This design was run with modified .lib files in place of the original ASAP7 PDK's. Gate delays, capacitances and power were changed (see the excerpt below), so these are not the results of the original ASAP7. The PDK's .lef, .gds and wire RC files are unchanged.

===== src/rtl/payload_loader_pkg.sv =====
// Shared definitions for the payload loader, the checksum stage and the top-level RAM mux.
package payload_loader_pkg;

  typedef enum logic [2:0] {
    IDLE,
    RECV,
    HANDOFF,
    WAIT_DONE,
    RELEASE
  } loader_state_e;

  // ram_sel polarity: the loader owns the RAM port when ram_sel is high.
  localparam logic RAM_SEL_LOADER   = 1'b1;
  localparam logic RAM_SEL_CHECKSUM = 1'b0;

  // Two words at the top of the RAM are reserved for the checksum.
  function automatic int calc_max_len(input int addr_bits);
    return (2 ** addr_bits) - 2;
  endfunction

endpackage


===== src/rtl/payload_loader.sv =====
// Stream-to-RAM frame loader: stores one frame's payload, then lends the RAM to the checksum stage.
module payload_loader
  import payload_loader_pkg::*;
#(
  parameter int RAM_WIDTH     = 8,
  parameter int RAM_ADDR_BITS = 8,
  parameter int MAX_LEN       = calc_max_len(RAM_ADDR_BITS)
) (
  input  logic                     clock,
  input  logic                     reset,
  input  logic [RAM_WIDTH-1:0]     in_data,
  input  logic                     in_valid,
  input  logic                     in_last,
  output logic                     in_ready,
  output logic                     write_enable,
  output logic [RAM_ADDR_BITS-1:0] address,
  output logic [RAM_WIDTH-1:0]     mem_input,
  output logic                     ram_sel,
  output logic [15:0]              payload_len,
  output logic                     mem_ready,
  input  logic                     work_complete,
  output logic                     overflow
);

  // One extra count bit so reaching MAX_LEN can never wrap the address.
  localparam int               CW        = RAM_ADDR_BITS + 1;
  localparam logic [CW-1:0]    MAX_LEN_C = CW'(MAX_LEN);

  loader_state_e            state_q, state_d;
  logic [CW-1:0]            count_q, count_d;
  logic                     write_enable_q, write_enable_d;
  logic [RAM_ADDR_BITS-1:0] address_q, address_d;
  logic [RAM_WIDTH-1:0]     mem_input_q, mem_input_d;
  logic                     ram_sel_q, ram_sel_d;
  logic [15:0]              payload_len_q, payload_len_d;
  logic                     mem_ready_q, mem_ready_d;
  logic                     overflow_q, overflow_d;

  logic                     accepting;
  logic                     beat;
  logic [CW-1:0]            base_count;
  logic                     base_overflow;

  assign accepting = !reset && ((state_q == IDLE) || (state_q == RECV));
  assign beat      = in_valid && accepting;

  always_comb begin
    state_d        = state_q;
    count_d        = count_q;
    write_enable_d = 1'b0;
    address_d      = address_q;
    mem_input_d    = mem_input_q;
    ram_sel_d      = ram_sel_q;
    payload_len_d  = payload_len_q;
    mem_ready_d    = mem_ready_q;
    overflow_d     = overflow_q;

    // The first beat of a frame starts from a clean count and overflow flag.
    base_count     = (state_q == IDLE) ? '0 : count_q;
    base_overflow  = (state_q == IDLE) ? 1'b0 : overflow_q;

    unique case (state_q)
      IDLE, RECV: begin
        if (beat) begin
          count_d    = base_count;
          overflow_d = base_overflow;
          if (base_count < MAX_LEN_C) begin
            write_enable_d = 1'b1;
            address_d      = base_count[RAM_ADDR_BITS-1:0];
            mem_input_d    = in_data;
            count_d        = base_count + CW'(1);
          end else begin
            overflow_d = 1'b1;
          end
          if (in_last) begin
            payload_len_d = 16'(count_d);
            state_d       = HANDOFF;
          end else begin
            state_d = RECV;
          end
        end
      end
      HANDOFF: begin
        address_d   = '0;
        ram_sel_d   = RAM_SEL_CHECKSUM;
        mem_ready_d = 1'b1;
        state_d     = WAIT_DONE;
      end
      WAIT_DONE: begin
        if (work_complete) begin
          mem_ready_d = 1'b0;
          state_d     = RELEASE;
        end
      end
      RELEASE: begin
        // Hold off one cycle so the checksum stage's final write lands first.
        ram_sel_d = RAM_SEL_LOADER;
        state_d   = IDLE;
      end
      default: state_d = IDLE;
    endcase
  end

  always_ff @(posedge clock) begin
    if (reset) begin
      state_q        <= IDLE;
      count_q        <= '0;
      write_enable_q <= 1'b0;
      address_q      <= '0;
      mem_input_q    <= '0;
      ram_sel_q      <= RAM_SEL_LOADER;
      payload_len_q  <= '0;
      mem_ready_q    <= 1'b0;
      overflow_q     <= 1'b0;
    end else begin
      state_q        <= state_d;
      count_q        <= count_d;
      write_enable_q <= write_enable_d;
      address_q      <= address_d;
      mem_input_q    <= mem_input_d;
      ram_sel_q      <= ram_sel_d;
      payload_len_q  <= payload_len_d;
      mem_ready_q    <= mem_ready_d;
      overflow_q     <= overflow_d;
    end
  end

  assign in_ready     = accepting;
  assign write_enable = write_enable_q;
  assign address      = address_q;
  assign mem_input    = mem_input_q;
  assign ram_sel      = ram_sel_q;
  assign payload_len  = payload_len_q;
  assign mem_ready    = mem_ready_q;
  assign overflow     = overflow_q;

endmodule


===== config.mk =====
export PLATFORM = asap7
export DESIGN_NAME = payload_loader
export DESIGN_NICKNAME = d
export VERILOG_FILES = /design/src/rtl/payload_loader_pkg.sv /design/src/rtl/payload_loader.sv
export SDC_FILE = /design/constraint.sdc
export NUM_CORES = 1
export LEC_CHECK = 0
export BUFFER_PORTS_ARGS = -buffer_cell BUFx2_ASAP7_75t_R
export CORE_MARGIN = 1
export CORE_UTILIZATION = 60
export CORNER = TC
export DETAILED_ROUTE_END_ITERATION = 6
export PLACE_DENSITY_LB_ADDON = 0.12
export SYNTH_ARGS = -nofsm -noshare
export SYNTH_HDL_FRONTEND = slang
export SYNTH_SLANG_ARGS = --single-unit
export TC_NLDM_LIB_FILES = /design/modified/asap7sc7p5t_AO_RVT_TT_nldm_211120.lib /design/modified/asap7sc7p5t_INVBUF_RVT_TT_nldm_220122.lib /design/modified/asap7sc7p5t_OA_RVT_TT_nldm_211120.lib /design/modified/asap7sc7p5t_SIMPLE_RVT_TT_nldm_211120.lib /design/modified/asap7sc7p5t_SEQ_RVT_TT_nldm_220123.lib

===== constraint.sdc =====
# times in ps, capacitances in fF
create_clock -name clock -period 500 [get_ports clock]
set_clock_uncertainty 10 [all_clocks]
set_input_delay 50 -clock clock [delete_from_list [all_inputs] [get_ports clock]]
set_output_delay 50 -clock clock [all_outputs]
set_load 1 [all_outputs]

===== asap7_excerpts/config.mk =====
# From asap7/config.mk (excerpt)
# A value set with ?= is a default, which the design's own settings replace.
export DONT_USE_CELLS          = *x1p*_ASAP7* *xp*_ASAP7*
export DONT_USE_CELLS          += SDF* ICG*
export MIN_ROUTING_LAYER       ?= M2
export MIN_CLK_ROUTING_LAYER   ?= M4
export MAX_ROUTING_LAYER       ?= M7

===== asap7_excerpts/tech.lef =====
# From asap7/lef/asap7_tech_1x_201209.lef (excerpt)
LAYER M2
  TYPE ROUTING ;
  DIRECTION HORIZONTAL ;
  WIDTH 0.018 ;
  PITCH 0.045 0.036 ;
END M2
LAYER M3
  TYPE ROUTING ;
  DIRECTION VERTICAL ;
  PITCH 0.036 ;
  WIDTH 0.018 ;
END M3
LAYER M4
  TYPE ROUTING ;
  DIRECTION HORIZONTAL ;
  PITCH 0.048 ;
  WIDTH 0.024 ;
END M4
LAYER M5
  TYPE ROUTING ;
  DIRECTION VERTICAL ;
  PITCH 0.048 ;
  WIDTH 0.024 ;
END M5
LAYER M6
  TYPE ROUTING ;
  DIRECTION HORIZONTAL ;
  PITCH 0.064 ;
  WIDTH 0.032 ;
END M6
LAYER M7
  TYPE ROUTING ;
  DIRECTION VERTICAL ;
  PITCH 0.064 ;
  WIDTH 0.032 ;
  TYPE ROUTING ;
  DIRECTION VERTICAL ;
END M7
# From asap7/lef/asap7sc7p5t_28_R_1x_220121a.lef (excerpt)
SITE asap7sc7p5t
  CLASS CORE ;
  SIZE 0.054 BY 0.270 ;
END asap7sc7p5t

===== asap7_excerpts/setRC.tcl =====
# From asap7/setRC.tcl (excerpt)
# kohm/um and fF/um, for estimates until the routed wires are extracted.
set_layer_rc -layer M2 -resistance 4.62311E-02 -capacitance 1.84542E-01
set_layer_rc -layer M3 -resistance 3.63251E-02 -capacitance 1.53955E-01
set_layer_rc -layer M4 -resistance 2.03083E-02 -capacitance 1.89434E-01
set_layer_rc -layer M5 -resistance 1.93005E-02 -capacitance 1.71593E-01
set_layer_rc -layer M6 -resistance 1.18619E-02 -capacitance 1.76146E-01
set_layer_rc -layer M7 -resistance 1.25311E-02 -capacitance 1.47030E-01
set_wire_rc -signal -resistance 3.23151E-02 -capacitance 1.73323E-01
set_wire_rc -clock -resistance 5.13971E-02 -capacitance 1.44549E-01

===== asap7_excerpts/modified/cells.lib =====
/* Modified .lib (not the original ASAP7 values) */
/* An excerpt, not the whole library; the values are the modified ones that the flow read. Cells:
   for some kinds of gate, the type with the most instances after synthesis of the first run. Some
   cells of the worst setup path after synthesis of the first run are included. Delay tables are
   given for some arcs of that path, cut to the rows and columns near its slews and loads. Where
   several tables fit an arc's edges, the slowest sets its delay; tables that set no delay on this
   path are left out. Further tables are examples, with their first few index points only. All files
   have the units and conditions of the first. Other cells, attributes and tables are omitted. */
/* /design/modified/asap7sc7p5t_AO_RVT_TT_nldm_211120.lib (modified) */
library (asap7sc7p5t_AO_RVT_TT_nldm_211120) {
  delay_model : table_lookup;
  capacitive_load_unit (1,ff);
  leakage_power_unit : "1pW";
  time_unit : "1ps";
  voltage_unit : "1V";
  nom_voltage : 0.7;
  lu_table_template (delay_template_7x7_x1) {
    variable_1 : input_net_transition;
    variable_2 : total_output_net_capacitance;
  }
  cell (AO21x1_ASAP7_75t_R) {
    area : 0.08748;
    leakage_power () {
      value : 168.653;
    }
    pin (Y) {
      direction : output;
      function : "(A1 * A2) + (B)";
      max_capacitance : 46.08;
    }
    pin (A1) {
      direction : input;
      capacitance : 0.45038;
    }
    pin (A2) {
      direction : input;
      capacitance : 0.461716;
    }
    pin (B) {
      direction : input;
      capacitance : 0.462297;
    }
  }
  cell (AOI22x1_ASAP7_75t_R) {
    area : 0.1458;
    pin (Y) {
      direction : output;
      function : "(!A1 * !B1) + (!A1 * !B2) + (!A2 * !B1) + (!A2 * !B2)";
      max_capacitance : 46.08;
      timing () {
        related_pin : "B1";
        timing_sense : negative_unate;
        timing_type : combinational;
        when : "(!A1 * A2 * B2)";
        cell_rise (delay_template_7x7_x1) {
          index_1 ("5, 10, 20");
          index_2 ("0.72, 1.44, 2.88");
          values ( \
            "10.7817, 13.2156, 18.0378", \
            "12.0102, 14.454, 19.2901", \
            "14.2867, 16.7901, 21.6238" \
          );
        }
      }
    }
    pin (A1) {
      direction : input;
      capacitance : 0.867713;
    }
    pin (A2) {
      direction : input;
      capacitance : 0.976431;
    }
    pin (B1) {
      direction : input;
      capacitance : 0.791739;
    }
    pin (B2) {
      direction : input;
      capacitance : 0.908294;
    }
  }
}
/* /design/modified/asap7sc7p5t_INVBUF_RVT_TT_nldm_220122.lib (modified) */
library (asap7sc7p5t_INVBUF_RVT_TT_nldm_211120) {
  lu_table_template (delay_template_7x7_x1) {
    variable_1 : input_net_transition;
    variable_2 : total_output_net_capacitance;
  }
  power_lut_template (power_template_7x7_x1) {
    variable_1 : input_transition_time;
    variable_2 : total_output_net_capacitance;
  }
  cell (BUFx12f_ASAP7_75t_R) {
    area : 0.26244;
    pin (Y) {
      direction : output;
      function : "A";
      max_capacitance : 368.64;
      timing () {
        related_pin : "A";
        timing_sense : positive_unate;
        timing_type : combinational;
        cell_fall (delay_template_7x7_x1) {
          index_1 ("10, 20, 40, 80");
          index_2 ("5.76, 11.52, 23.04");
          values ( \
            "20.1148, 22.742, 27.1343", \
            "24.001, 26.6186, 30.9804", \
            "30.6236, 33.3276, 37.81", \
            "39.6915, 42.6163, 47.3003" \
          );
        }
      }
    }
    pin (A) {
      direction : input;
      capacitance : 1.96802;
    }
  }
  cell (BUFx2_ASAP7_75t_R) {
    area : 0.0729;
    leakage_power () {
      value : 283.766;
    }
    pin (Y) {
      direction : output;
      function : "A";
      max_capacitance : 92.16;
      internal_power () {
        related_pin : "A";
        rise_power (power_template_7x7_x1) {
          index_1 ("5, 10");
          index_2 ("1.44, 2.88, 5.76");
          values ( \
            "0.156414, 0.163894, 0.170648", \
            "0.153133, 0.159992, 0.167641" \
          );
        }
      }
    }
    pin (A) {
      direction : input;
      capacitance : 0.448794;
    }
  }
  cell (INVx1_ASAP7_75t_R) {
    area : 0.04374;
    leakage_power () {
      value : 66.5064;
    }
    pin (Y) {
      direction : output;
      function : "!A";
      max_capacitance : 46.08;
      timing () {
        related_pin : "A";
        timing_sense : negative_unate;
        timing_type : combinational;
        cell_rise (delay_template_7x7_x1) {
          index_1 ("5, 10, 20");
          index_2 ("0.72, 1.44, 2.88");
          values ( \
            "7.18344, 10.2349, 16.1985", \
            "9.04733, 12.0805, 18.0054", \
            "12.0569, 15.8793, 22.0112" \
          );
        }
      }
      internal_power () {
        related_pin : "A";
        rise_power (power_template_7x7_x1) {
          index_1 ("5, 10");
          index_2 ("0.72, 1.44");
          values ( \
            "0.137381, 0.140975", \
            "0.131348, 0.134739" \
          );
        }
      }
    }
    pin (A) {
      direction : input;
      capacitance : 0.564134;
    }
  }
}
/* /design/modified/asap7sc7p5t_OA_RVT_TT_nldm_211120.lib (modified) */
library (asap7sc7p5t_OA_RVT_TT_nldm_211120) {
  lu_table_template (delay_template_7x7_x1) {
    variable_1 : input_net_transition;
    variable_2 : total_output_net_capacitance;
  }
  cell (OA211x2_ASAP7_75t_R) {
    area : 0.11664;
    leakage_power () {
      value : 307.385;
    }
    pin (Y) {
      direction : output;
      function : "(A1 * B * C) + (A2 * B * C)";
      max_capacitance : 92.16;
    }
    pin (A1) {
      direction : input;
      capacitance : 0.444164;
    }
    pin (A2) {
      direction : input;
      capacitance : 0.470386;
    }
    pin (B) {
      direction : input;
      capacitance : 0.358369;
    }
    pin (C) {
      direction : input;
      capacitance : 0.368053;
    }
  }
  cell (OA31x2_ASAP7_75t_R) {
    area : 0.2187;
    pin (Y) {
      direction : output;
      function : "(A1 * B1) + (A2 * B1) + (A3 * B1)";
      max_capacitance : 92.16;
      timing () {
        related_pin : "A3";
        timing_sense : positive_unate;
        timing_type : combinational;
        cell_fall (delay_template_7x7_x1) {
          index_1 ("10, 20");
          index_2 ("2.88, 5.76, 11.52");
          values ( \
            "24.4872, 29.4903, 38.2186", \
            "26.9199, 31.9261, 40.6601" \
          );
        }
      }
    }
    pin (A1) {
      direction : input;
      capacitance : 0.802398;
    }
    pin (A2) {
      direction : input;
      capacitance : 0.806548;
    }
    pin (A3) {
      direction : input;
      capacitance : 0.967912;
    }
    pin (B1) {
      direction : input;
      capacitance : 0.456638;
    }
  }
}
/* /design/modified/asap7sc7p5t_SIMPLE_RVT_TT_nldm_211120.lib (modified) */
library (asap7sc7p5t_SIMPLE_RVT_TT_nldm_211120) {
  lu_table_template (delay_template_7x7_x1) {
    variable_1 : input_net_transition;
    variable_2 : total_output_net_capacitance;
  }
  cell (AND2x2_ASAP7_75t_R) {
    area : 0.08748;
    leakage_power () {
      value : 322.04;
    }
    pin (Y) {
      direction : output;
      function : "(A * B)";
      max_capacitance : 92.16;
      timing () {
        related_pin : "A";
        timing_sense : positive_unate;
        timing_type : combinational;
        cell_rise (delay_template_7x7_x1) {
          index_1 ("5, 10");
          index_2 ("1.44, 2.88");
          values ( \
            "20.7989, 24.6342", \
            "22.0954, 25.9191" \
          );
        }
      }
    }
    pin (A) {
      direction : input;
      capacitance : 0.43016;
    }
    pin (B) {
      direction : input;
      capacitance : 0.468427;
    }
  }
  cell (NAND2x1_ASAP7_75t_R) {
    area : 0.08748;
    leakage_power () {
      value : 128.642;
    }
    pin (Y) {
      direction : output;
      function : "(!A) + (!B)";
      max_capacitance : 46.08;
      timing () {
        related_pin : "A";
        timing_sense : negative_unate;
        timing_type : combinational;
        cell_rise (delay_template_7x7_x1) {
          index_1 ("5, 10");
          index_2 ("0.72, 1.44, 2.88");
          values ( \
            "10.9997, 14.1418, 20.2702", \
            "12.818, 16.0632, 22.1712" \
          );
        }
      }
    }
    pin (A) {
      direction : input;
      capacitance : 1.14861;
    }
    pin (B) {
      direction : input;
      capacitance : 1.14878;
    }
  }
  cell (NOR2x1_ASAP7_75t_R) {
    area : 0.08748;
    leakage_power () {
      value : 128.018;
    }
    pin (Y) {
      direction : output;
      function : "(!A * !B)";
      max_capacitance : 46.08;
      timing () {
        related_pin : "A";
        timing_sense : negative_unate;
        timing_type : combinational;
        cell_rise (delay_template_7x7_x1) {
          index_1 ("5, 10");
          index_2 ("0.72, 1.44, 2.88");
          values ( \
            "9.68598, 12.614, 18.3823", \
            "11.2552, 14.2064, 20.0046" \
          );
        }
      }
    }
    pin (A) {
      direction : input;
      capacitance : 0.801088;
    }
    pin (B) {
      direction : input;
      capacitance : 0.813744;
    }
  }
  cell (OR3x1_ASAP7_75t_R) {
    area : 0.08748;
    leakage_power () {
      value : 199.549;
    }
    pin (Y) {
      direction : output;
      function : "(A) + (B) + (C)";
      max_capacitance : 46.08;
    }
    pin (A) {
      direction : input;
      capacitance : 0.573764;
    }
    pin (B) {
      direction : input;
      capacitance : 0.53647;
    }
    pin (C) {
      direction : input;
      capacitance : 0.536748;
    }
  }
  cell (OR5x1_ASAP7_75t_R) {
    area : 0.11664;
    pin (Y) {
      direction : output;
      function : "(A) + (B) + (C) + (D) + (E)";
      max_capacitance : 46.08;
      timing () {
        related_pin : "C";
        timing_sense : positive_unate;
        timing_type : combinational;
        cell_fall (delay_template_7x7_x1) {
          index_1 ("10, 20");
          index_2 ("0.72, 1.44");
          values ( \
            "36.188, 39.8966", \
            "37.8527, 41.573" \
          );
        }
      }
    }
    pin (A) {
      direction : input;
      capacitance : 0.501161;
    }
    pin (B) {
      direction : input;
      capacitance : 0.455577;
    }
    pin (C) {
      direction : input;
      capacitance : 0.453966;
    }
    pin (D) {
      direction : input;
      capacitance : 0.454577;
    }
    pin (E) {
      direction : input;
      capacitance : 0.490766;
    }
  }
  cell (TIELOx1_ASAP7_75t_R) {
    area : 0.04374;
    leakage_power () {
      value : 2.28471;
    }
    pin (L) {
      direction : output;
      function : "0";
    }
  }
  cell (XNOR2x2_ASAP7_75t_R) {
    area : 0.16038;
    leakage_power () {
      value : 316.96;
    }
    pin (Y) {
      direction : output;
      function : "(A * B) + (!A * !B)";
      max_capacitance : 92.16;
      timing () {
        related_pin : "A";
        timing_sense : positive_unate;
        timing_type : combinational;
        when : "B";
        cell_rise (delay_template_7x7_x1) {
          index_1 ("5, 10, 20");
          index_2 ("1.44, 2.88, 5.76");
          values ( \
            "23.9082, 27.943, 34.8722", \
            "25.1688, 29.2031, 36.1336", \
            "27.6232, 31.6442, 38.5489" \
          );
        }
      }
    }
    pin (A) {
      direction : input;
      capacitance : 0.924022;
    }
    pin (B) {
      direction : input;
      capacitance : 0.893331;
    }
  }
}
/* /design/modified/asap7sc7p5t_SEQ_RVT_TT_nldm_220123.lib (modified) */
library (asap7sc7p5t_SEQ_RVT_TT_nldm_220123) {
  lu_table_template (delay_template_7x7) {
    variable_1 : input_net_transition;
    variable_2 : total_output_net_capacitance;
  }
  power_lut_template (passive_power_template_7x1) {
    variable_1 : input_transition_time;
  }
  cell (DFFHQNx1_ASAP7_75t_R) {
    area : 0.2916;
    leakage_power () {
      value : 328.524;
    }
    pin (QN) {
      direction : output;
      function : "IQN";
      max_capacitance : 46.08;
      timing () {
        related_pin : "CLK";
        timing_sense : non_unate;
        timing_type : rising_edge;
        cell_fall (delay_template_7x7) {
          index_1 ("5, 10");
          index_2 ("0.72, 1.44, 2.88");
          values ( \
            "33.5934, 37.4655, 43.6192", \
            "34.8801, 38.7512, 44.9055" \
          );
        }
      }
    }
    pin (CLK) {
      direction : input;
      capacitance : 0.512715;
      internal_power () {
        when : "(!D * !QN)";
        fall_power (passive_power_template_7x1) {
          index_1 ("5, 10, 20");
          values ( \
            "0.688604, 0.684486, 0.677407" \
          );
        }
      }
    }
    pin (D) {
      direction : input;
      capacitance : 0.603528;
    }
    ff (IQN,IQNN) {
      clocked_on : "CLK";
      next_state : "!D";
    }
  }
}

Results with the modified .lib:
# The excerpt's cells in the synthesized netlist of the first run
# synth_cells_by_type
cell	n	total_area_um2
INVx1	42	1.837
DFFHQNx1	41	11.956
BUFx2	25	1.822
AO21x1	20	1.750
OA211x2	14	1.633
NAND2x1	14	1.225
NOR2x1	12	1.050
AND2x2	10	0.875
OR3x1	5	0.437
BUFx12f	2	0.525
OA31x2	1	0.219
XNOR2x2	1	0.160
AOI22x1	1	0.146
OR5x1	1	0.117
TIELOx1	1	0.044
other types (22)	97	12.743
total	287	36.537

# Cell delays on the worst setup path before layout of the first run
# No wires, ideal clock.
# synth_launch
path_kind	register to register
launch_clk_at_ps	0.0
# synth_arcs
cell	arc	edges	input_slew_ps	load_fF	arc_delay_ps	out_arrival_ps
DFFHQNx1	CLK -> QN	rise -> fall	0.0	1.01	33.9	33.9
BUFx6f	A -> Y	fall -> fall	15.7	5.95	24.5	58.4
OR5x1	C -> Y	fall -> fall	12.8	0.97	37.9	96.3
OA31x2	A3 -> Y	fall -> fall	14.8	6.82	32.3	128.6
BUFx12f	A -> Y	fall -> fall	26.5	7.88	27.1	155.7
BUFx12f	A -> Y	fall -> fall	11.5	12.46	23.7	179.4
AO21x1	A1 -> Y	fall -> fall	14.2	0.79	19.7	199.0
AOI22x1	B1 -> Y	fall -> rise	9.3	0.60	11.4	210.5
# synth_path_end
t_arrival_ps	210.5
t_required_ps	474.4
slack_ps	264.0

Results with the modified .lib:
==> results.json, run 1 <==
{
  "drtIter0Drc": 67,
  "drv_cap": 0,
  "cpPeakStageDelay_ps": 87,
  "p_sw_uw": 59.17,
  "setup_tns_ps": 0,
  "synthDistinctLibCells": 37,
  "cts.htree.levels": 2,
  "path_max_fanout": 45,
  "final_area_um2": 38.20,
  "min_to": "mem_input[3]",
  "viasPerCell": 6.778,
  "synthCells": 287,
  "power_uw": 216.0,
  "gp_congestion": 0.5227,
  "fp.dieW_um": 9.803,
  "power_frac_clock_pct": 25.7,
  "regToRegSetupSlack_ps": 170,
  "slew_violations": 0,
  "synth.most_common_cell": "INVx1",
  "hold_violations": 0,
  "fin_crit_sh_pct": 65.92,
  "avgSynthCellArea_um2": 0.1273,
  "port_buffers": 42,
  "cp_top_family": "compound AO/OA/AOI/OAI gates",
  "hp-start": "in_data[3]",
  "synth-seq-cells": 41,
  "swShare_pct": 27.39,
  "root_buffer": "BUFx2",
  "dpl_cell_area_um2": 37.08,
  "whs_path_depth": 2,
  "power_frac_seq_pct": 58.5,
  "p_int_uw": 156.8,
  "fillers": 332,
  "fmax_mhz": 3034,
  "synth-main-ff-cell": "DFFHQNx1",
  "power.density_nw_per_um2": 5655,
  "drive_above_1_share_pct": 31.58,
  "cts_sinks": 41,
  "insertion_delay_ps": 62,
  "grt_remaining_overflow": 0,
  "synth_top_cell_area_share_pct": 32.72,
  "relSlewSlack_pct": 45.96,
  "crit_arrival_ps": 382,
  "hold_class": "in -> reg",
  "ir_drop_mv": 1.452,
  "cts.clk_slew.worst_paths_ps": 48,
  "postCtsResizedCells": 0,
  "p_leak_uw": 0.05269,
  "clockBufferDepth": 2,
  "worstReg2RegEnd": "mem_input[0]",
  "core-area_um2": 58.79,
  "cts_buffers": 5,
  "area_delta_synth_final_pct": 4.550,
  "first_pass_iters": 4,
  "setup_viol": 0,
  "ys_top_cells_by_count": "42 x INVx1, 41 x DFFHQNx1, 25 x BUFx2, 20 x AO21x1",
  "status": "finished, final reports clean",
  "p_comb_share_pct": 15.9,
  "io_pins": 50,
  "start_util_pct": 62.15,
  "cpMaxStageDelayCell": "OA31x2",
  "hpwlAfterDp_um": 431.9,
  "synth_area_leaders": "DFFHQNx1 33%, INVx1 5.0%, BUFx2 5.0%",
  "rsz0062_at_grt": "false",
  "r2r-start": "state_q[2]",
  "fin_hold_ws_ps": 4.312,
  "rows": 28,
  "grt_pass1_wl_um": 1017,
  "layout_min_cycle_time_ps": 329.6,
  "die-area_um2": 96.10,
  "seq_area_frac_synth_pct": 32.72,
  "insertedDiodeCount": 0,
  "max_slew.worst_pin.slew_ps": 172.9,
  "worst-setup-path-type": "reg -> reg",
  "wl_per_cell_um": 1.733,
  "grt_max_degree": 46,
  "dieHeight_um": 9.803,
  "yosysTopAreaCell": "DFFHQNx1",
  "cts_tree": "done",
  "required_ps": 553,
  "wirelength_um": 624,
  "drc": 0,
  "grt_pass1_vias": 2289,
  "crit_path_end_kind": "flip-flop",
  "ant_nets": 0,
  "grt_usage_pct": 7.953,
  "via_count": 2440,
  "path_cells": "AO31x2 > OA31x2 > NAND2x1 > OA211x2",
  "synth_area_um2": 36.54,
  "crit_buf_inv": 0,
  "r2r_cells": 4,
  "num-nets-final": 316,
  "synthArstFlopShare_pct": 0,
  "critPathLaunchType": "flip-flop",
  "yosys_warnings": 1
}
## cells by family (layout without fill, tap and decap cells)
group	Yosys count	after routing	synth area share, %
other	1	7	0.1197
and+or+nand+nor	80	80	23.30
xor gates and xnor gates	1	1	0.4389
DFF	41	41	32.72
AOI/OAI and AO/OA	77	77	26.06
buffers and inverters	87	98	17.36
## worst register-to-register path, stage delays in order (launching register included)
cell      delay [ps]
DFFHQNx1          79
AO31x2            36
OA31x2            87
NAND2x1           75
OA211x2           44
## layout by cell type (no fill, tap or decap), types with 10 or more instances in the layout
master    netlist  routed
AOI21x1        10      10
AND2x2         10      10
NAND3x1        10      10
BUFx2          25      52
NOR2x1         12      12
NAND2x1        14      14
DFFHQNx1       41      41
INVx1          42      42
OA211x2        14      14
AO21x1         20      20
## cell type report
| type | instances | area [um2] | share of cell area (%) |
|---|---|---|---|
| timing repair buffer | 48 | 3.514 | 9.198 |
| tie | 7 | 0.3062 | 0.8015 |
| sequential | 41 | 11.96 | 31.30 |
| clock buffer | 6 | 0.5686 | 1.489 |
| tap | 56 | 1.633 | 4.275 |
| inverter | 42 | 1.837 | 4.809 |
| clock inverter | 2 | 0.1895 | 0.4962 |
| multi-input combinational | 158 | 18.20 | 47.63 |
## metrics by stage
stage	std cells	util, %	setup WS (ps)
floorplan	293	-	264.0
global placement	347	63.07	186.8
detailed placement	347	63.07	184.3
CTS	356	64.48	179.5
global route	360	64.98	158.9
finish	360	64.98	170.4
## timing repair
item | in CTS | in global routing
setup buffers | 0 | 0
hold endpoints to repair | 1 | 4
hold buffers | 1 | 4
## sequential cells by signal (all words and copies together) (netlist names)
register	cells
count_q	9
payload_len	9
overflow	1
address	8
ram_sel	1
mem_ready	1
mem_input	8
write_enable	1
state_q	3
## how the worst max path moves through the flow
stage / from / endpoint / slack (ps) / cells after the start
after global routing: state_q[2] / mem_input[0] / 159 / 4
after global placement: state_q[2] / mem_input[2] / 187 / 4
after detailed placement: state_q[2] / mem_input[7] / 184 / 4
after floorplan: count_q[1] / count_q[5] / 264 / 7
final: state_q[2] / mem_input[0] / 170 / 4
after CTS: state_q[2] / mem_input[5] / 180 / 4
## power by group through the flow
stage	Sequential, uW	Clock, uW	Combinational [uW]
after global placement	132	0	33.4
after floorplan	129	0	35.1
final	126	55.5	34.3
after global routing	127	58.6	36.0
after detailed placement	132	0	33.5
after CTS	126	55.7	33.7
## routing by layer
layer	wire length [um]	global-route usage, %	vias up	share of wire, %
M1	-	-	988	-
M2	261	18.31	1294	42
M3	290	15.20	118	46
M4	40	2.262	40	6.4
M5	31	2.969	0	5.0
M6	0	0	0	0
M7	0	0	-	0
No activity file was read; power rests on OpenSTA's default activity.
==> run 2, diff against run 1 <==
--- a/config.mk
+++ b/config.mk
@@ -7,7 +7,7 @@
 export LEC_CHECK = 0
 export BUFFER_PORTS_ARGS = -buffer_cell BUFx2_ASAP7_75t_R
 export CORE_MARGIN = 1
-export CORE_UTILIZATION = 60
+export CORE_UTILIZATION = 51
 export CORNER = TC
 export DETAILED_ROUTE_END_ITERATION = 6
 export PLACE_DENSITY_LB_ADDON = 0.12
==> constraint.sdc (replaced) <==
# times in ps, capacitances in fF
create_clock -name clock -period 280 [get_ports clock]
set_clock_uncertainty 10 [all_clocks]
set_input_delay 28 -clock clock [delete_from_list [all_inputs] [get_ports clock]]
set_output_delay 28 -clock clock [all_outputs]
set_load 1 [all_outputs]
Results with the modified .lib:
==> run 2 against run 1 <==
Effect of this change:
- power up 77%
- global-route usage down 0.36 points
- sequential share of layout area fell by 1.6 points
- first-iteration DRC count grew 46%
- critical path type unchanged
- critical endpoint is now payload_len[7]
- largest power group unchanged
==> results.json, run 2 (synthesis results as in run 1) <==
{
  "status": "finished, final reports clean",
  "grt_max_degree": 23,
  "slew_violations": 0,
  "fillers": 399,
  "whs_path_depth": 4,
  "cts_buffers": 5,
  "critPathLaunchType": "flip-flop",
  "gp_congestion": 0.5319,
  "rsz0062_at_grt": "false",
  "cpPeakStageDelay_ps": 67,
  "power_uw": 382.4,
  "cpMaxStageDelayCell": "DFFHQNx1",
  "insertion_delay_ps": 59,
  "first_pass_iters": 3,
  "layout_min_cycle_time_ps": 268.0,
  "cts.clk_slew.worst_paths_ps": 42,
  "area_delta_synth_final_pct": 10.06,
  "wl_per_cell_um": 1.720,
  "required_ps": 320,
  "multi_input_area_um2": 18.20,
  "port_buffers": 42,
  "path_cells": "BUFx6f > NAND3x2 > AND5x1 > AND4x1 > OA211x2",
  "ir_drop_mv": 2.290,
  "p_comb_share_pct": 17.8,
  "p_sw_uw": 98.28,
  "drtIter0Drc": 98,
  "swShare_pct": 25.70,
  "grt_remaining_overflow": 0,
  "final-seq-area_um2": 11.96,
  "fmax_mhz": 3731,
  "power_frac_seq_pct": 58.6,
  "ant_nets": 0,
  "p_int_uw": 284.1,
  "final_cell_mix": "61 x BUFx2, 42 x INVx1, 41 x DFFHQNx1, 20 x AO21x1",
  "power_frac_clock_pct": 23.6,
  "cts_tree": "done",
  "dp_cells": 365,
  "r2r_cells": 5,
  "crit_path_end_kind": "flip-flop",
  "via_count": 2544,
  "clockBufferDepth": 2,
  "drc": 0,
  "hpwlAfterDp_um": 481.4,
  "path_max_fanout": 13,
  "layout_commonest_cell": "BUFx2",
  "die-area_um2": 109.5,
  "hold_violations": 0,
  "cts_setup_buffers": 0,
  "postCtsResizedCells": 0,
  "power.density_nw_per_um2": 9510,
  "wirelength_m2_um": 268,
  "max_slew.worst_pin.slew_ps": 84.95,
  "rows": 31,
  "cts_hold_buf": 14,
  "dpl_cell_area_um2": 38.53,
  "start_util_pct": 51.82,
  "io_pins": 50,
  "final_cells": 386,
  "root_buffer": "BUFx2",
  "fin_crit_sh_pct": 95.72,
  "core-area_um2": 70.51,
  "relSlewSlack_pct": 73.45,
  "setup_viol": 0,
  "num-nets-final": 337,
  "insertedDiodeCount": 0,
  "grt_pass1_vias": 2433,
  "m3_length_um": 319,
  "wl_m4_um": 50,
  "worst-setup-path-type": "reg -> reg",
  "drive_above_1_share_pct": 35.80,
  "dieHeight_um": 10.46,
  "grt_pass1_wl_um": 1107,
  "viasPerCell": 6.591,
  "hold_class": "in -> reg",
  "drv_cap": 0,
  "grt_usage_pct": 7.591,
  "highest_layer": "M5",
  "wirelength_um": 664,
  "p_leak_uw": 0.05974,
  "fp.dieW_um": 10.46,
  "fin_util_pct": 57.03,
  "setup_tns_ps": 0,
  "cts_sinks": 41,
  "crit_arrival_ps": 308,
  "final_area_um2": 40.21,
  "cts.htree.levels": 2
}
## run 2: cell types whose count changed in the layout (fill, tap and decap cells not counted), sizes merged
| cell | before | now |
|---|---|---|
| INV | 44 | 42 |
| BUF | 54 | 76 |
## run 2: cell type report
type                       instances  area share (%)
clock buffer                       7           1.632
multi-input combinational        158           45.25
timing repair buffer              69           13.56
tap                               62           4.496
inverter                          42           4.569
tie                                7          0.7614
sequential                        41           29.73
## run 2: metrics by stage
stage | setup WS [ps] | hold slack [ps]
finish | 11.98 | 2.023
global placement | 20.13 | 39.08
CTS | 12.69 | 0.2196
detailed placement | 16.67 | 39.59
global route | 3.438 | 0.2715
floorplan | 43.97 | 25.02
## run 2: critical path: cells and delay by family (launching register included)
| family | cells | cell delay, ps |
|---|---|---|
| simple gates | 3 | 122 |
| flops | 1 | 67 |
| buf+inv | 1 | 34 |
| compound gates | 1 | 23 |
## run 2: layer usage
metal	GRT usage [%]	vias to the layer above
M2	17.36	1354
M3	14.66	125
M1	-	1029
M5	2.447	0
M6	0	0
M7	0	-
M4	2.608	36
## run 2: worst paths after layout
check	start	endpoint	slack, ps
max	state_q[2]	payload_len[7]	12
max reg2reg	state_q[2]	payload_len[7]	12
min reg2reg	mem_ready	mem_ready	39
min	work_complete	mem_ready	2
## run 2: power by group through the flow
stage | sequential (uW) | clock [uW] | combinational [uW]
detailed placement | 234 | 0 | 65.0
global placement | 234 | 0 | 64.8
global route | 224 | 97.6 | 71.9
finish | 224 | 90.3 | 68.1
floorplan | 231 | 0 | 62.7
CTS | 224 | 92.4 | 68.2
==> run 3, diff against run 2 <==
--- a/config.mk
+++ b/config.mk
@@ -10,7 +10,7 @@
 export CORE_UTILIZATION = 51
 export CORNER = TC
 export DETAILED_ROUTE_END_ITERATION = 6
-export PLACE_DENSITY_LB_ADDON = 0.12
+export PLACE_DENSITY = 0.87
 export SYNTH_ARGS = -nofsm -noshare
 export SYNTH_HDL_FRONTEND = slang
 export SYNTH_SLANG_ARGS = --single-unit
Results with the modified .lib:
==> run 3 against run 2 <==
Effect of this change:
- final area decreased by 0.29%
- critical path depth unchanged
- critical path type unchanged
- first-iteration DRC count rose by 6.1%
- routed wire length fell by 1.2%
- sequential share of layout area is 0.12 points higher
- largest cell class unchanged
==> results.json, run 3 (synthesis results as in run 1) <==
{
  "insertedDiodeCount": 0,
  "path_max_fanout": 20,
  "slew_violations": 0,
  "crit_path_start": "state_q[1]",
  "final_cell_mix": "62 x BUFx2, 42 x INVx1, 40 x DFFHQNx1, 20 x AO21x1",
  "num-nets-final": 337,
  "path_depth": 5,
  "power.density_nw_per_um2": 9534,
  "r2r_cells": 5,
  "io_pins": 50,
  "drc": 0,
  "layout_min_cycle_time_ps": 270.6,
  "fp.dieW_um": 10.46,
  "area_delta_synth_final_pct": 9.738,
  "gp_congestion": 0.5525,
  "crit_end": "mem_input[7]",
  "hp-start": "in_data[3]",
  "fin_crit_sh_pct": 96.64,
  "status": "finished, final reports clean",
  "dp_cells": 364,
  "grt_usage_pct": 7.445,
  "max_slew.worst_pin.slew_ps": 76.94,
  "crit_buf_inv": 1,
  "m3_length_um": 336,
  "first_pass_iters": 4,
  "grt_pass1_wl_um": 1081,
  "crit_path_end_kind": "flip-flop",
  "die-area_um2": 109.5,
  "path_cells": "AO31x2 > OA31x2 > BUFx3 > AO21x1 > OA211x2",
  "core-area_um2": 70.51,
  "hold_class": "in -> reg",
  "hold_violations": 0,
  "setup_tns_ps": 0,
  "ant_nets": 0,
  "grt_remaining_overflow": 0,
  "required_ps": 320,
  "crit_arrival_ps": 310,
  "wirelength_m2_um": 216,
  "clockBufferDepth": 2,
  "hpwlAfterDp_um": 479.6,
  "insertion_delay_ps": 60,
  "worst-setup-path-type": "reg -> reg",
  "final_cells": 386,
  "critPathLaunchType": "flip-flop",
  "via_count": 2574,
  "drive_above_1_share_pct": 36.11,
  "drtIter0Drc": 104,
  "wl_m4_um": 65,
  "wirelength_um": 656,
  "cts_tree": "done",
  "viasPerCell": 6.668,
  "wl_per_cell_um": 1.699,
  "layout_commonest_cell": "BUFx2",
  "cpPeakStageDelay_ps": 74,
  "ir_drop_mv": 2.474,
  "cts.htree.levels": 2,
  "dieHeight_um": 10.46,
  "setup_viol": 0,
  "port_buffers": 42,
  "cp_top_family": "compound AO/OA/AOI/OAI gates",
  "cpMaxStageDelayCell": "DFFHQNx1",
  "p_leak_uw": 0.05874,
  "worstReg2RegEnd": "mem_input[7]",
  "r2r-start": "state_q[1]",
  "regToRegSetupSlack_ps": 9,
  "cts.clk_slew.worst_paths_ps": 44,
  "rsz0062_at_grt": "false",
  "start_util_pct": 51.82,
  "grt_max_degree": 21,
  "rows": 31,
  "grt_pass1_vias": 2478,
  "root_buffer": "BUFx2",
  "cts_sinks": 41,
  "relSlewSlack_pct": 75.95,
  "fmax_mhz": 3695,
  "drv_cap": 0,
  "cts_buffers": 5
}
## run 3: final cells by class
cell class              count  area (um2)
clock buffers               7      0.6561
flip-flops and latches     41       11.97
tie cells                   7      0.3062
inverters                  42       1.837
fillers                   356       30.41
repair buffers             69       5.322
multi-input cells         158       18.20
well taps                  62       1.808
## run 3: what timing repair did
item | in CTS | in global routing
hold buffers | 14 | 1
setup buffers | 0 | 0
hold endpoints to repair | 13 | 1
resized for setup | 0 | 1
endpoints found under the setup margin | 0 | 8
## run 3: where the power goes
group	internal [uW]	total [uW]	switching (uW)
clock	34.4	90.3	55.9
sequential	218	225	6.33
combinational	30.7	67.1	36.4
## run 3: metal layers
| metal | GRT usage (%) | part of all wire (%) | up-vias |
|---|---|---|---|
| M1 | - | - | 1029 |
| M2 | 15.12 | 33 | 1327 |
| M3 | 15.40 | 51 | 175 |
| M4 | 2.388 | 9.9 | 43 |
| M5 | 3.365 | 5.6 | 0 |
| M6 | 0 | 0 | 0 |
| M7 | 0 | 0 | - |
## run 3: worst min-delay path by stage
stage / to / cells after the start
detailed placement: mem_ready / 2
CTS: ram_sel / 3
global route: mem_input[6] / 3
finish: mem_input[3] / 3
global placement: mem_ready / 2
floorplan: state_q[2] / 1
## run 3: tightest hold or removal path: stages
cell and delay, ps:
BUFx2 16, BUFx2 19, OA211x2 26
## run 3: per-stage QoR
| stage | total power (uW) | hold WS, ps | util (%) | instance area [um2] | setup WS, ps |
|---|---|---|---|---|---|
| after global placement | 297.0 | 39.22 | 54.36 | 38.33 | 15.30 |
| after global routing | 392.6 | 0.3628 | 56.87 | 40.10 | 2.073 |
| after CTS | 383.2 | 1.584 | 56.74 | 40.01 | 5.430 |
| after detailed placement | 297.9 | 39.93 | 54.36 | 38.33 | 10.95 |
| final | 382.3 | 5.064 | 56.87 | 40.10 | 9.399 |
| after floorplan | 293.4 | 25.02 | - | 36.80 | 43.97 |
